Note: the PDK is modified. The flow below ran on ASAP7 with modified .lib files, in which the cells' delays, pin capacitances and power were randomly rescaled. The results are therefore not those of the original ASAP7. The other PDK files (.lef, .gds, wire RC) are unchanged.

## config.mk

```make
export PLATFORM = asap7
export DESIGN_NAME = fetch_pc_unit
export DESIGN_NICKNAME = d
export VERILOG_FILES = /design/src/rtl/fetch_pc_unit.sv
export SDC_FILE = /design/constraint.sdc
export NUM_CORES = 1
export LEC_CHECK = 0
export ABC_AREA = 1
export BUFFER_PORTS_ARGS = -buffer_cell BUFx2_ASAP7_75t_R
export CAP_MARGIN = 40
export CORE_UTILIZATION = 30
export CORNER = TC
export CTS_CLUSTER_SIZE = 16
export DETAILED_ROUTE_END_ITERATION = 12
export GPL_ROUTABILITY_DRIVEN = 0
export HOLD_SLACK_MARGIN = 2.0
export PLACE_DENSITY = 0.63
export SYNTH_ARGS = -nofsm -noshare
export SYNTH_HDL_FRONTEND = slang
export SYNTH_SLANG_ARGS = --single-unit
export TC_NLDM_LIB_FILES = /design/modified/asap7sc7p5t_AO_RVT_TT_nldm_211120.lib /design/modified/asap7sc7p5t_INVBUF_RVT_TT_nldm_220122.lib /design/modified/asap7sc7p5t_OA_RVT_TT_nldm_211120.lib /design/modified/asap7sc7p5t_SIMPLE_RVT_TT_nldm_211120.lib /design/modified/asap7sc7p5t_SEQ_RVT_TT_nldm_220123.lib
export TNS_END_PERCENT = 20
```

## constraint.sdc

```tcl
# times in ps, capacitances in fF
create_clock -name clk -period 491 [get_ports clk]
set_input_delay 49.1 -clock clk [delete_from_list [all_inputs] [get_ports clk]]
set_output_delay 49.1 -clock clk [all_outputs]
set_load 10 [all_outputs]
```

## src/rtl/fetch_pc_unit.sv

```systemverilog
// IF stage and IF/ID register: PC register, next-PC selection (PC+4, branch, j/jal, jr/jalr).
// Optional macro DELAY_SLOT_EN keeps the slot instruction on redirect instead of squashing it.
module fetch_pc_unit #(
  parameter logic [31:0] RESET_PC = 32'h0000_3000
) (
  input  logic        clk,
  input  logic        reset,
  input  logic        Stall,
  input  logic        BrInstr,
  input  logic        Branch,
  input  logic        Jump,
  input  logic        JumpReg,
  input  logic [31:0] RegJr,
  input  logic [31:0] Instr_F,
  output logic [31:0] PC_F,
  output logic [31:0] Instr_D,
  output logic [31:0] PC4_D,
  output logic [31:0] PC8_D,
  output logic        Valid_D,
  output logic        PcAlignErr
);

  logic [31:0] pc_q, pc_d;
  logic [31:0] instr_q, instr_d;
  logic [31:0] pc4_q, pc4_d;
  logic [31:0] pc8_q, pc8_d;
  logic        valid_q, valid_d;
  logic        align_err_q, align_err_d;

  logic [31:0] pc_f4, pc_f8;
  logic [31:0] br_tgt, j_tgt, redir_tgt;
  logic        redir_req, misalign, redir_take;

  function automatic logic [31:0] branch_target(input logic [31:0] pc4,
                                                input logic [15:0] imm);
    logic signed [31:0] off;
    off = {{14{imm[15]}}, imm, 2'b00};
    return pc4 + $unsigned(off);
  endfunction

  function automatic logic [31:0] jump_target(input logic [3:0]  pc4_hi,
                                              input logic [25:0] idx);
    return {pc4_hi, idx, 2'b00};
  endfunction

  always_comb begin
    pc_f4  = pc_q + 32'd4;
    pc_f8  = pc_q + 32'd8;
    br_tgt = branch_target(pc4_q, instr_q[15:0]);
    j_tgt  = jump_target(pc4_q[31:28], instr_q[25:0]);

    // ID operands are only trusted when not stalled and the ID slot holds a real instruction;
    // Branch is gated by BrInstr so a floating comparator output cannot cause a redirect.
    redir_req = !Stall && valid_q && (JumpReg || Jump || (BrInstr && Branch));

    if (JumpReg)   redir_tgt = RegJr;
    else if (Jump) redir_tgt = j_tgt;
    else           redir_tgt = br_tgt;

    misalign   = redir_req && (redir_tgt[1:0] != 2'b00);
    redir_take = redir_req && !misalign;
  end

  always_comb begin
    pc_d        = pc_q;
    instr_d     = instr_q;
    pc4_d       = pc4_q;
    pc8_d       = pc8_q;
    valid_d     = valid_q;
    align_err_d = align_err_q | misalign;
    if (!Stall) begin
      pc_d    = redir_take ? redir_tgt : pc_f4;
      instr_d = Instr_F;
      valid_d = 1'b1;
      pc4_d   = pc_f4;
      pc8_d   = pc_f8;
`ifdef DELAY_SLOT_EN
`else
      if (redir_take) begin
        instr_d = 32'h0;
        valid_d = 1'b0;
      end
`endif
    end
  end

  always_ff @(posedge clk) begin
    if (reset) begin
      pc_q        <= RESET_PC;
      instr_q     <= 32'h0;
      pc4_q       <= RESET_PC + 32'd4;
      pc8_q       <= RESET_PC + 32'd8;
      valid_q     <= 1'b0;
      align_err_q <= 1'b0;
    end else begin
      pc_q        <= pc_d;
      instr_q     <= instr_d;
      pc4_q       <= pc4_d;
      pc8_q       <= pc8_d;
      valid_q     <= valid_d;
      align_err_q <= align_err_d;
    end
  end

  assign PC_F       = pc_q;
  assign Instr_D    = instr_q;
  assign PC4_D      = pc4_q;
  assign PC8_D      = pc8_q;
  assign Valid_D    = valid_q;
  assign PcAlignErr = align_err_q;

endmodule

```

## asap7_excerpts/config.mk

```make
# Excerpt of asap7/config.mk
# The design's config.mk overrides what is set with ?=.
export DONT_USE_CELLS          = *x1p*_ASAP7* *xp*_ASAP7*
export DONT_USE_CELLS          += SDF* ICG*
export IO_PLACER_H             ?= M4
export IO_PLACER_V             ?= M5
export PLACE_DENSITY ?= 0.60
export MIN_ROUTING_LAYER       ?= M2
export MIN_CLK_ROUTING_LAYER   ?= M4
export MAX_ROUTING_LAYER       ?= M7
```

## asap7_excerpts/tech.lef

```lef
# Excerpt of asap7/lef/asap7_tech_1x_201209.lef
LAYER M1
  TYPE ROUTING ;
  DIRECTION VERTICAL ;
  PITCH 0.036 ;
  WIDTH 0.018 ;
END M1
LAYER M2
  TYPE ROUTING ;
  DIRECTION HORIZONTAL ;
  WIDTH 0.018 ;
  PITCH 0.045 0.036 ;
END M2
LAYER M3
  TYPE ROUTING ;
  DIRECTION VERTICAL ;
  PITCH 0.036 ;
  WIDTH 0.018 ;
END M3
LAYER M4
  TYPE ROUTING ;
  DIRECTION HORIZONTAL ;
  PITCH 0.048 ;
  WIDTH 0.024 ;
END M4
LAYER M5
  TYPE ROUTING ;
  DIRECTION VERTICAL ;
  PITCH 0.048 ;
  WIDTH 0.024 ;
END M5
LAYER M6
  TYPE ROUTING ;
  DIRECTION HORIZONTAL ;
  PITCH 0.064 ;
  WIDTH 0.032 ;
END M6
LAYER M7
  TYPE ROUTING ;
  DIRECTION VERTICAL ;
  PITCH 0.064 ;
  WIDTH 0.032 ;
  TYPE ROUTING ;
  DIRECTION VERTICAL ;
END M7
# Excerpt of asap7/lef/asap7sc7p5t_28_R_1x_220121a.lef
SITE asap7sc7p5t
  CLASS CORE ;
  SIZE 0.054 BY 0.270 ;
END asap7sc7p5t
```

## asap7_excerpts/setRC.tcl

```tcl
# Excerpt of asap7/setRC.tcl
# Resistance in kohm and capacitance in fF, per um of wire. Final timing uses extracted values instead.
set_layer_rc -layer M2 -resistance 4.62311E-02 -capacitance 1.84542E-01
set_layer_rc -layer M3 -resistance 3.63251E-02 -capacitance 1.53955E-01
set_layer_rc -layer M4 -resistance 2.03083E-02 -capacitance 1.89434E-01
set_layer_rc -layer M5 -resistance 1.93005E-02 -capacitance 1.71593E-01
set_layer_rc -layer M6 -resistance 1.18619E-02 -capacitance 1.76146E-01
set_layer_rc -layer M7 -resistance 1.25311E-02 -capacitance 1.47030E-01
set_wire_rc -signal -resistance 3.23151E-02 -capacitance 1.73323E-01
set_wire_rc -clock -resistance 5.13971E-02 -capacitance 1.44549E-01
```

## asap7_excerpts/modified/cells.lib

```liberty
/* Modified .lib (not the original ASAP7 values) */
/* An excerpt, not the whole library; the values are the modified ones that the flow read. Cells:
   for some kinds of gate, the type with the most instances after synthesis. It also covers part of
   the worst setup path after synthesis. Delay tables are given for some arcs of that path, cut to
   the rows and columns near its slews and loads. Of an arc's conditions, only those that set its
   delay on the path are kept. Further tables are examples, with their first few index points only.
   Units and nominal conditions, the same in each file, are given once. Other cells, attributes and
   tables are omitted. */
/* /design/modified/asap7sc7p5t_AO_RVT_TT_nldm_211120.lib (modified) */
library (asap7sc7p5t_AO_RVT_TT_nldm_211120) {
  delay_model : table_lookup;
  capacitive_load_unit (1,ff);
  leakage_power_unit : "1pW";
  time_unit : "1ps";
  voltage_unit : "1V";
  nom_voltage : 0.7;
  lu_table_template (delay_template_7x7_x1) {
    variable_1 : input_net_transition;
    variable_2 : total_output_net_capacitance;
  }
  power_lut_template (power_template_7x7_x1) {
    variable_1 : input_transition_time;
    variable_2 : total_output_net_capacitance;
  }
  cell (AO21x1_ASAP7_75t_R) {
    area : 0.08748;
    leakage_power () {
      value : 60.6665;
    }
    pin (Y) {
      direction : output;
      function : "(A1 * A2) + (B)";
      max_capacitance : 46.08;
      timing () {
        related_pin : "A1";
        timing_sense : positive_unate;
        timing_type : combinational;
        cell_fall (delay_template_7x7_x1) {
          index_1 ("20, 40");
          index_2 ("0.72, 1.44, 2.88");
          values ( \
            "39.8165, 44.7552, 53.3484", \
            "48.7689, 53.8759, 62.5858" \
          );
        }
      }
      internal_power () {
        related_pin : "B";
        when : "(!A1 * !A2)";
        rise_power (power_template_7x7_x1) {
          index_1 ("5, 10, 20");
          index_2 ("0.72, 1.44");
          values ( \
            "0.0899541, 0.0935621", \
            "0.0862517, 0.0896559", \
            "0.082624, 0.0854931" \
          );
        }
      }
    }
    pin (A1) {
      direction : input;
      capacitance : 0.689471;
      rise_capacitance : 0.689471;
      fall_capacitance : 0.678874;
    }
    pin (A2) {
      direction : input;
      capacitance : 0.706825;
      rise_capacitance : 0.706825;
      fall_capacitance : 0.706316;
    }
    pin (B) {
      direction : input;
      capacitance : 0.707714;
      rise_capacitance : 0.699992;
      fall_capacitance : 0.707714;
    }
  }
}
/* /design/modified/asap7sc7p5t_INVBUF_RVT_TT_nldm_220122.lib (modified) */
library (asap7sc7p5t_INVBUF_RVT_TT_nldm_211120) {
  lu_table_template (delay_template_7x7_x1) {
    variable_1 : input_net_transition;
    variable_2 : total_output_net_capacitance;
  }
  cell (BUFx2_ASAP7_75t_R) {
    area : 0.0729;
    leakage_power () {
      value : 83.2199;
    }
    pin (Y) {
      direction : output;
      function : "A";
      max_capacitance : 92.16;
      timing () {
        related_pin : "A";
        timing_sense : positive_unate;
        timing_type : combinational;
        cell_rise (delay_template_7x7_x1) {
          index_1 ("5, 10, 20");
          index_2 ("1.44, 2.88");
          values ( \
            "33.5926, 40.1696", \
            "37.1189, 43.5577", \
            "43.5271, 50.0094" \
          );
        }
      }
    }
    pin (A) {
      direction : input;
      capacitance : 0.528936;
      rise_capacitance : 0.528936;
      fall_capacitance : 0.528888;
    }
  }
  cell (INVx1_ASAP7_75t_R) {
    area : 0.04374;
    leakage_power () {
      value : 30.1837;
    }
    pin (Y) {
      direction : output;
      function : "!A";
      max_capacitance : 46.08;
      timing () {
        related_pin : "A";
        timing_sense : negative_unate;
        timing_type : combinational;
        cell_rise (delay_template_7x7_x1) {
          index_1 ("10, 20");
          index_2 ("0.72, 1.44");
          values ( \
            "11.9181, 15.9138", \
            "15.8827, 20.918" \
          );
        }
      }
    }
    pin (A) {
      direction : input;
      capacitance : 0.570334;
      rise_capacitance : 0.570334;
      fall_capacitance : 0.570075;
    }
  }
}
/* /design/modified/asap7sc7p5t_OA_RVT_TT_nldm_211120.lib (modified) */
library (asap7sc7p5t_OA_RVT_TT_nldm_211120) {
  lu_table_template (delay_template_7x7_x1) {
    variable_1 : input_net_transition;
    variable_2 : total_output_net_capacitance;
  }
  cell (OAI21x1_ASAP7_75t_R) {
    area : 0.11664;
    leakage_power () {
      value : 82.6501;
    }
    pin (Y) {
      direction : output;
      function : "(!A1 * !A2) + (!B)";
      max_capacitance : 46.08;
      timing () {
        related_pin : "A1";
        timing_sense : negative_unate;
        timing_type : combinational;
        cell_rise (delay_template_7x7_x1) {
          index_1 ("5, 10, 20");
          index_2 ("0.72, 1.44");
          values ( \
            "11.9847, 15.2904", \
            "13.7444, 17.0833", \
            "17.3944, 20.9067" \
          );
        }
      }
    }
    pin (A1) {
      direction : input;
      capacitance : 1.23476;
      rise_capacitance : 1.23476;
      fall_capacitance : 1.21773;
    }
    pin (A2) {
      direction : input;
      capacitance : 1.05727;
      rise_capacitance : 1.05727;
      fall_capacitance : 1.05719;
    }
    pin (B) {
      direction : input;
      capacitance : 1.38827;
      rise_capacitance : 1.38589;
      fall_capacitance : 1.38827;
    }
  }
}
/* /design/modified/asap7sc7p5t_SIMPLE_RVT_TT_nldm_211120.lib (modified) */
library (asap7sc7p5t_SIMPLE_RVT_TT_nldm_211120) {
  lu_table_template (delay_template_7x7_x1) {
    variable_1 : input_net_transition;
    variable_2 : total_output_net_capacitance;
  }
  power_lut_template (power_template_7x7_x1) {
    variable_1 : input_transition_time;
    variable_2 : total_output_net_capacitance;
  }
  cell (AND2x4_ASAP7_75t_R) {
    area : 0.1458;
    pin (Y) {
      direction : output;
      function : "(A * B)";
      max_capacitance : 184.32;
      timing () {
        related_pin : "A";
        timing_sense : positive_unate;
        timing_type : combinational;
        cell_fall (delay_template_7x7_x1) {
          index_1 ("80, 160, 320");
          index_2 ("2.88, 5.76, 11.52");
          values ( \
            "63.4894, 68.8118, 77.4124", \
            "84.6936, 90.4859, 99.6047", \
            "113.876, 120.544, 130.592" \
          );
        }
      }
    }
    pin (A) {
      direction : input;
      capacitance : 0.900082;
      rise_capacitance : 0.900082;
      fall_capacitance : 0.880123;
    }
    pin (B) {
      direction : input;
      capacitance : 0.868047;
      rise_capacitance : 0.867196;
      fall_capacitance : 0.868047;
    }
  }
  cell (AND3x1_ASAP7_75t_R) {
    area : 0.08748;
    leakage_power () {
      value : 63.4788;
    }
    pin (Y) {
      direction : output;
      function : "(A * B * C)";
      max_capacitance : 46.08;
    }
    pin (A) {
      direction : input;
      capacitance : 0.518984;
      rise_capacitance : 0.51841;
      fall_capacitance : 0.518984;
    }
    pin (B) {
      direction : input;
      capacitance : 0.486653;
      rise_capacitance : 0.486653;
      fall_capacitance : 0.476169;
    }
    pin (C) {
      direction : input;
      capacitance : 0.486015;
      rise_capacitance : 0.486015;
      fall_capacitance : 0.474564;
    }
  }
  cell (FAx1_ASAP7_75t_R) {
    area : 0.20412;
    leakage_power () {
      value : 99.7288;
    }
    pin (CON) {
      direction : output;
      function : "(!A * !B) + (!A * !CI) + (!B * !CI)";
      max_capacitance : 46.08;
      timing () {
        related_pin : "A";
        timing_sense : negative_unate;
        timing_type : combinational;
        cell_rise (delay_template_7x7_x1) {
          index_1 ("5, 10");
          index_2 ("0.72, 1.44");
          values ( \
            "22.538, 29.1494", \
            "24.4153, 31.0899" \
          );
        }
      }
    }
    pin (SN) {
      direction : output;
      function : "(A * B * !CI) + (A * !B * CI) + (!A * B * CI) + (!A * !B * !CI)";
      max_capacitance : 46.08;
    }
    pin (A) {
      direction : input;
      capacitance : 1.91831;
      rise_capacitance : 1.91445;
      fall_capacitance : 1.91831;
    }
    pin (B) {
      direction : input;
      capacitance : 2.09655;
      rise_capacitance : 2.09565;
      fall_capacitance : 2.09655;
    }
    pin (CI) {
      direction : input;
      capacitance : 1.56918;
      rise_capacitance : 1.56692;
      fall_capacitance : 1.56918;
    }
  }
  cell (NAND2x1_ASAP7_75t_R) {
    area : 0.08748;
    leakage_power () {
      value : 57.4784;
    }
    pin (Y) {
      direction : output;
      function : "(!A) + (!B)";
      max_capacitance : 46.08;
      internal_power () {
        related_pin : "B";
        rise_power (power_template_7x7_x1) {
          index_1 ("5, 10, 20");
          index_2 ("0.72, 1.44, 2.88");
          values ( \
            "0.139604, 0.145158, 0.149656", \
            "0.134112, 0.138463, 0.143496", \
            "0.128679, 0.13199, 0.137004" \
          );
        }
      }
    }
    pin (A) {
      direction : input;
      capacitance : 0.940674;
      rise_capacitance : 0.940674;
      fall_capacitance : 0.906272;
    }
    pin (B) {
      direction : input;
      capacitance : 0.940814;
      rise_capacitance : 0.939401;
      fall_capacitance : 0.940814;
    }
  }
  cell (NAND2x2_ASAP7_75t_R) {
    area : 0.1458;
    pin (Y) {
      direction : output;
      function : "(!A) + (!B)";
      max_capacitance : 92.16;
      timing () {
        related_pin : "B";
        timing_sense : negative_unate;
        timing_type : combinational;
        cell_rise (delay_template_7x7_x1) {
          index_1 ("20, 40");
          index_2 ("2.88, 5.76");
          values ( \
            "18.1037, 24.3975", \
            "24.2316, 32.1878" \
          );
        }
      }
    }
    pin (A) {
      direction : input;
      capacitance : 1.82595;
      rise_capacitance : 1.82595;
      fall_capacitance : 1.75516;
    }
    pin (B) {
      direction : input;
      capacitance : 1.93754;
      rise_capacitance : 1.93623;
      fall_capacitance : 1.93754;
    }
  }
  cell (NOR2x1_ASAP7_75t_R) {
    area : 0.08748;
    leakage_power () {
      value : 54.1614;
    }
    pin (Y) {
      direction : output;
      function : "(!A * !B)";
      max_capacitance : 46.08;
    }
    pin (A) {
      direction : input;
      capacitance : 0.86117;
      rise_capacitance : 0.828819;
      fall_capacitance : 0.86117;
    }
    pin (B) {
      direction : input;
      capacitance : 0.874775;
      rise_capacitance : 0.874775;
      fall_capacitance : 0.872651;
    }
  }
  cell (NOR2x2_ASAP7_75t_R) {
    area : 0.1458;
    pin (Y) {
      direction : output;
      function : "(!A * !B)";
      max_capacitance : 92.16;
      timing () {
        related_pin : "B";
        timing_sense : negative_unate;
        timing_type : combinational;
        cell_fall (delay_template_7x7_x1) {
          index_1 ("10, 20, 40, 80");
          index_2 ("1.44, 2.88, 5.76, 11.52");
          values ( \
            "13.0272, 16.514, 23.4306, 36.8934", \
            "16.7614, 21.2219, 28.4236, 41.8021", \
            "21.8937, 28.0329, 37.4068, 51.9826", \
            "28.9058, 37.1249, 50.103, 69.42" \
          );
        }
      }
    }
    pin (A) {
      direction : input;
      capacitance : 1.66048;
      rise_capacitance : 1.60187;
      fall_capacitance : 1.66048;
    }
    pin (B) {
      direction : input;
      capacitance : 1.76371;
      rise_capacitance : 1.76371;
      fall_capacitance : 1.75743;
    }
  }
  cell (OR3x1_ASAP7_75t_R) {
    area : 0.08748;
    leakage_power () {
      value : 51.369;
    }
    pin (Y) {
      direction : output;
      function : "(A) + (B) + (C)";
      max_capacitance : 46.08;
      timing () {
        related_pin : "A";
        timing_sense : positive_unate;
        timing_type : combinational;
        cell_rise (delay_template_7x7_x1) {
          index_1 ("5, 10");
          index_2 ("0.72, 1.44");
          values ( \
            "24.2146, 29.7843", \
            "27.2643, 32.8235" \
          );
        }
      }
    }
    pin (A) {
      direction : input;
      capacitance : 0.538273;
      rise_capacitance : 0.538273;
      fall_capacitance : 0.536365;
    }
    pin (B) {
      direction : input;
      capacitance : 0.503286;
      rise_capacitance : 0.492986;
      fall_capacitance : 0.503286;
    }
    pin (C) {
      direction : input;
      capacitance : 0.503547;
      rise_capacitance : 0.492285;
      fall_capacitance : 0.503547;
    }
  }
  cell (TIELOx1_ASAP7_75t_R) {
    area : 0.04374;
    leakage_power () {
      value : 0.811239;
    }
    pin (L) {
      direction : output;
      function : "0";
    }
  }
  cell (XOR2x2_ASAP7_75t_R) {
    area : 0.16038;
    leakage_power () {
      value : 201.008;
    }
    pin (Y) {
      direction : output;
      function : "(A * !B) + (!A * B)";
      max_capacitance : 92.16;
      timing () {
        related_pin : "A";
        timing_sense : negative_unate;
        timing_type : combinational;
        when : "B";
        cell_rise (delay_template_7x7_x1) {
          index_1 ("40, 80");
          index_2 ("1.44, 2.88");
          values ( \
            "69.2662, 75.5013", \
            "81.5356, 87.738" \
          );
        }
      }
    }
    pin (A) {
      direction : input;
      capacitance : 1.04975;
      rise_capacitance : 0.956628;
      fall_capacitance : 1.04975;
    }
    pin (B) {
      direction : input;
      capacitance : 1.10812;
      rise_capacitance : 1.10812;
      fall_capacitance : 1.09934;
    }
  }
}
/* /design/modified/asap7sc7p5t_SEQ_RVT_TT_nldm_220123.lib (modified) */
library (asap7sc7p5t_SEQ_RVT_TT_nldm_220123) {
  lu_table_template (delay_template_7x7) {
    variable_1 : input_net_transition;
    variable_2 : total_output_net_capacitance;
  }
  power_lut_template (passive_power_template_7x1) {
    variable_1 : input_transition_time;
  }
  cell (DFFHQNx1_ASAP7_75t_R) {
    area : 0.2916;
    leakage_power () {
      value : 188.384;
    }
    pin (QN) {
      direction : output;
      function : "IQN";
      max_capacitance : 46.08;
      timing () {
        related_pin : "CLK";
        timing_sense : non_unate;
        timing_type : rising_edge;
        cell_rise (delay_template_7x7) {
          index_1 ("5, 10");
          index_2 ("1.44, 2.88, 5.76");
          values ( \
            "78.1553, 90.1393, 110.234", \
            "80.7694, 92.756, 112.848" \
          );
        }
      }
    }
    pin (CLK) {
      direction : input;
      capacitance : 0.408273;
      rise_capacitance : 0.408042;
      fall_capacitance : 0.408273;
      internal_power () {
        when : "(!D * !QN)";
        fall_power (passive_power_template_7x1) {
          index_1 ("5, 10");
          values ( \
            "0.499238, 0.496252" \
          );
        }
      }
    }
    pin (D) {
      direction : input;
      capacitance : 0.480587;
      rise_capacitance : 0.480587;
      fall_capacitance : 0.477907;
    }
    ff (IQN,IQNN) {
      clocked_on : "CLK";
      next_state : "!D";
    }
  }
}
```

Results with the modified .lib:
== Word level (Yosys, flattened, before mapping) ==
Cells that the tools add are included.
Word-level totals
  register bits: 130
  input bits: 71
  output and inout port bits: 130
  logic and storage cells: 25
Operators by class
  $add $sub $neg: 3
  muxes and demuxes: 5
  bitwise operators: 1
  reductions and logical operators: 10
Operators with widths (number)
  $mux W32: 4
  $add A32 B3 Y32 const B: 1
  $add A32 B32 Y32: 1
  $add A32 B4 Y32 const B: 1
  $logic_and A1 B1 Y1: 5
  $logic_not A1 Y1: 2
  $logic_or A1 B1 Y1: 2
  $reduce_bool A2 Y1: 1
  $mux W1: 1
  $or A1 B1 Y1: 1

== Depth between registers and ports, before layout ==
  word-level depth: 8
  depth in mapped cells: 20
  mapped depth without buffers: 18

== Worst setup path before layout ==
OpenSTA, ideal clock, no wires.
  kind: reg2reg
  from: register pc_q[5] (netlist: PC_F[5])
  to: register pc4_q[14] (netlist: PC4_D[14])
  setup time: 31.1 ps
  arrival: 535.6 ps
  required time: 459.9 ps
  slack: -75.7 ps
  stages on the path, launching flop included: 12
  path buffers: 0
  period minus slack after synthesis: 566.7 ps
  cell sequence: DFFHQNx1 -> INVx1 -> AND2x4 -> AND2x4 -> INVx2 -> NOR2x2 -> NAND2x2 -> NOR2x1 -> XOR2x2 -> INVx1 -> AO21x1 -> INVx1
Between the ends
  cells in the longest elaborated chain, start to end: 1
Ends and longest elaborated chain
  from (decl): line 23  | logic [31:0] pc_q, pc_d;
  from (signal assigned): line 96  | pc_q <= pc_d;
  $add A32 B3 Y32: line 47  | pc_f4 = pc_q + 32'd4;
  to (signal assigned): line 91  | pc4_q <= RESET_PC + 32'd4;
  to (signal assigned): line 98  | pc4_q <= pc4_d;
  to (decl): line 25  | logic [31:0] pc4_q, pc4_d;
No other way between the ends.
A chain may end at the register's enable or synchronous reset.

== Final worst setup path ==
  from: register instr_q[15] (netlist: Instr_D[15])
  to: register pc_q[26] (netlist: PC_F[26])
Between the ends
  cells in the longest elaborated chain, start to end: 4
Ends and longest elaborated chain
  from (decl): line 24  | logic [31:0] instr_q, instr_d;
  from (signal assigned): line 97  | instr_q <= instr_d;
  $add A32 B32 Y32: line 38  | return pc4 + $unsigned(off);
  $mux W32: line 57  | else if (Jump) redir_tgt = j_tgt;
  $mux W32: line 56  | if (JumpReg) redir_tgt = RegJr;
  $mux W32: line 72  | pc_d = redir_take ? redir_tgt : pc_f4;
No other way between the ends.

== The excerpt's cells in the synthesized netlist ==
Cells by type
  INVx1: number 342, total area 14.959 sq um
  NAND2x1: number 321, total area 28.081 sq um
  AO21x1: number 230, total area 20.120 sq um
  DFFHQNx1: number 124, total area 36.158 sq um
  OAI21x1: number 121, total area 14.113 sq um
  NOR2x1: number 105, total area 9.185 sq um
  XOR2x2: number 51, total area 8.179 sq um
  BUFx2: number 51, total area 3.718 sq um
  NAND2x2: number 14, total area 2.041 sq um
  NOR2x2: number 14, total area 2.041 sq um
  AND3x1: number 13, total area 1.137 sq um
  OR3x1: number 9, total area 0.787 sq um
  AND2x4: number 2, total area 0.292 sq um
  FAx1: number 1, total area 0.204 sq um
  TIELOx1: number 1, total area 0.044 sq um
  types not in the excerpt (19): number 162, total area 15.980 sq um
  total: number 1561, total area 157.041 sq um

== Worst setup path after synthesis, arc by arc ==
OpenSTA, ideal clock, no wires.
Start of the path
  kind: reg2reg
  clock arrival at the launching flip-flop: 0.0 ps
Arcs
  DFFHQNx1: pins CLK->QN, transitions rise->rise, slew at the input 0.0 ps, output load 3.11 fF, arc delay 89.1 ps
  INVx1: pins A->Y, transitions rise->fall, slew at the input 59.0 ps, output load 11.98 fF, arc delay 84.9 ps
  AND2x4: pins A->Y, transitions fall->fall, slew at the input 119.1 ps, output load 4.84 fF, arc delay 77.6 ps
  AND2x4: pins B->Y, transitions fall->fall, slew at the input 25.8 ps, output load 3.61 fF, arc delay 40.6 ps
  INVx2: pins A->Y, transitions fall->rise, slew at the input 18.1 ps, output load 2.70 fF, arc delay 18.8 ps
  NOR2x2: pins B->Y, transitions rise->fall, slew at the input 22.0 ps, output load 4.62 fF, arc delay 26.4 ps
  NAND2x2: pins B->Y, transitions fall->rise, slew at the input 36.4 ps, output load 4.80 fF, arc delay 28.2 ps
  NOR2x1: pins B->Y, transitions rise->fall, slew at the input 39.3 ps, output load 1.96 fF, arc delay 30.9 ps
  XOR2x2: pins A->Y, transitions fall->rise, slew at the input 44.8 ps, output load 0.57 fF, arc delay 67.0 ps
  INVx1: pins A->Y, transitions rise->fall, slew at the input 20.9 ps, output load 1.62 fF, arc delay 19.5 ps
  AO21x1: pins A1->Y, transitions fall->fall, slew at the input 21.6 ps, output load 0.57 fF, arc delay 39.5 ps
  INVx1: pins A->Y, transitions fall->rise, slew at the input 17.0 ps, output load 0.48 fF, arc delay 13.1 ps
At the end point
  arrival: 535.6 ps
  required time: 459.9 ps
  slack: -75.7 ps

Results with the modified .lib:
==> out/results.txt <==
WHS Endpoint: PC_F[19]$_SDFFE_PP0N_
Slowest stage cell, crit path: DFFHQNx2
Routed Antenna Nets: 0
Vias in the first global route: 13,100
Via-per-instance ratio: 6.20
Core Region: 518 um^2
Post-Place Cells: 2,008
WL M3: 2380 um
Clock transition at path regs: 28 ps
Die area: 619 um^2
Max FO, Critical Path: 6
Least-Margin Pin Slew: 213 ps
M2 WL: 1640 um
TritonCTS Buffers: 17
CP peak stage delay: 118 ps
Remaining DRCs: 0
H-tree lvl count: 4
Crit path max-delay family: simple AND/OR/NAND/NOR gates
Util after Layout: 40.1%
Antenna cells: 0
Final min period: 555 ps
Critical Path Source Type: flip-flop
Leakage: 128 nW
Synth unique cells: 34
Detailed Route Iter0 Violations: 145
Maximum vdd drop: 3.34 mV
Port Buffer Count: 194
Worst R2R Setup Slack: -64 ps
Slew HR: 33.6%
Setup tns final: -807 ps
Post-DP HPWL: 3720 um
Clk buf depth: 2
Die Wd: 24.9 um
CP Capture Type: flip-flop
Dpl cell area: 185 um^2
First-pass GRT wire length: 6890 um
Area of the multi-input gates: 97.1 um^2
WP buf/inv: 5
R2R Path End: PC_F[26]$_SDFFE_PP0N_
Maximum number of pins on one net before global-route repair: 43
Vias: 13,500
Post-synthesis cell count: 1,561
Failing checks: negative setup slack
R2R depth: 18
Slew Viols, Final: 0
Finish-stage setup viols: 20
Commonest cells after routing, fill and taps aside: NAND2x1 (309), INVx1 (291), BUFx2 (283)
Crit path top cell by count: NAND2x1
Most used DFF post-synth: DFFHQNx1
Die Y: 24.9 um
Highest clock rate: 1800 MHz
Router iterations before antenna repair: 4
Hold-critical path depth: 6
Mapped Avg Cell Area: 0.101 um^2
Share of layout cells above drive strength 1: 39.4%
Clock sinks: 124
Hold_sp: RegJr[19]
Final worst slack: -64.1 ps
Power density over cell area: 6400 nW/um^2
Final instance area: 208 um^2
Crit path cell chain: BUFx6f, NOR2x2, NOR2x2, NAND2x2, NOR2x2, INVx3, NOR2x2, NAND2x2, INVx2, NAND2x1, INVx2, OAI21x1, NAND2x1, OAI21x1, NAND2x1, NAND2x1, NAND2x1, INVx2
Cell Rows: 84
Max-cap violation count: 0
Period utilization: 113%
Worst EP required: 638 ps
Filler Cell Count: 2,682
Commonest non-fill, non-tap cell in the layout: NAND2x1
Register bit total from synthesis: 124
Crit path arrival time: 702 ps
Status: finished, violations left
Post-Syn Area: 157 um^2
GR Overflow Total: 0
Min-delay worst type: in2reg
Final Hold Fails: 0
Yosys warns: 1
Clock root buffer: BUFx8
RR Startpoint: Instr_D[15]$_SDFFE_PP0N_
Area grow syn2layout: 32.2%
Sequential area share after synthesis: 23.0%
WP depth: 18
WL per Instance: 2.11 um
Final Net Count: 2,065
RSZ-0062 raised after global routing: true
Sequential cell area: 36.3 um^2
Worst-skew pair later-pin latency: 169 ps
M4 WL: 392 um
Initial Utilization: 30.3%
Clk_skew: 12.7 ps
Final Non-Filler Cells: 2,174
GRT Total Usage: 9.06%
CTS tree: built
Ports: 201
Aggregate routed wire length: 4590 um
WS Path Type: reg2reg
Async S/R FF share, synth: 0%
tightest hold or removal path, stage by stage:
cell and delay, ps:
BUFx2 30, BUFx2 39, BUFx2 38, OA21x2 28
NAND2x1 13, NAND2x1 10
through the flow:
stage	setup slack [ps]	total power, mW	hold WS, ps
floorplan	-26.8	0.593	57.2
global placement	-55.5	0.695	105
detailed placement	-60.9	0.696	105
CTS	-62.3	1.32	5.29
global route	-87.0	1.36	6.65
finish	-64.1	1.33	13.7
state kept, by name, summed over array words and instances (netlist names):
name        cells
Instr_D        32
PC4_D          30
PC8_D          30
PC_F           30
PcAlignErr      1
Valid_D         1
cell usage after synthesis, types with 3 or more instances:
library cell | instances | area, um^2
AOI21x1 | 3 | 0.350
NAND3x1 | 12 | 1.92
BUFx2 | 51 | 3.72
NAND2x2 | 14 | 2.04
AO21x1 | 230 | 20.1
BUFx6f | 7 | 1.02
INVx2 | 55 | 3.21
OA21x2 | 40 | 4.08
NOR3x1 | 3 | 0.481
XNOR2x2 | 5 | 0.802
BUFx12f | 3 | 0.787
INVx1 | 342 | 15.0
NOR2x2 | 14 | 2.04
BUFx3 | 8 | 0.700
DFFHQNx1 | 124 | 36.2
XOR2x2 | 51 | 8.18
AND2x2 | 8 | 0.700
OR3x1 | 9 | 0.787
NOR2x1 | 105 | 9.19
INVx4 | 3 | 0.262
AND4x1 | 5 | 0.510
NAND2x1 | 321 | 28.1
OAI21x1 | 121 | 14.1
AND3x1 | 13 | 1.14
logic make-up after synthesis:
family / Yosys count / share of synthesized area [%]
other: 1 / 0.0279
buffers and inverters: 472 / 15.9
adder cells (fa/ha/maj): 1 / 0.130
AO/OA/AOI/OAI: 398 / 25.0
XOR/XNOR: 56 / 5.72
AND/OR/NAND/NOR: 509 / 30.2
flip-flops: 124 / 23.0
how the worst max path moves through the flow:
| stage | startpoint | to | slack, ps |
|---|---|---|---|
| detailed placement | Instr_D[15]$_SDFFE_PP0N_ | PC_F[26]$_SDFFE_PP0N_ | -61 |
| finish | Instr_D[15]$_SDFFE_PP0N_ | PC_F[26]$_SDFFE_PP0N_ | -64 |
| global placement | Instr_D[15]$_SDFFE_PP0N_ | PC_F[19]$_SDFFE_PP0N_ | -56 |
| global route | Instr_D[15]$_SDFFE_PP0N_ | PC_F[27]$_SDFFE_PP0N_ | -87 |
| CTS | Instr_D[15]$_SDFFE_PP0N_ | PC_F[27]$_SDFFE_PP0N_ | -62 |
| floorplan | Instr_D[15]$_SDFFE_PP0N_ | PC_F[31]$_SDFFE_PP0N_ | -27 |
power by group:
group	switching (mW)	internal, mW	leakage (nW)
clock	0.156	0.452	7.97
combinational	0.247	0.172	96.8
sequential	0.0225	0.280	23.4
total	0.426	0.904	128
layer usage:
| metal | vias to the layer above | share of wire [%] | global-route usage [%] |
|---|---|---|---|
| M3 | 664 | 52 | 19.9 |
| M2 | 7132 | 36 | 18.4 |
| M7 | - | 0 | 0 |
| M5 | 0 | 3.6 | 2.58 |
| M1 | 5531 | - | - |
| M6 | 0 | 0 | 0 |
| M4 | 141 | 8.5 | 2.84 |
layout make-up:
type,instances,area share [%]
tap,168,2.36
multi-input combinational,964,46.7
timing repair buffer,479,19.7
tie,6,0.126
clock buffer,24,3.68
sequential,124,17.5
clock inverter,8,0.477
inverter,401,9.41
repair_timing:
action / 4_1_cts / 5_1_grt
endpoints found under the setup margin: 57 / 69
pin swaps: 8 / 15
setup buffers: 1 / 0
gates cloned: 0 / 0
resized for setup: 37 / 102
hold endpoints to repair: 68 / 0
hold buffers: 133 / 0
No activity file was read; power rests on OpenSTA's default activity.
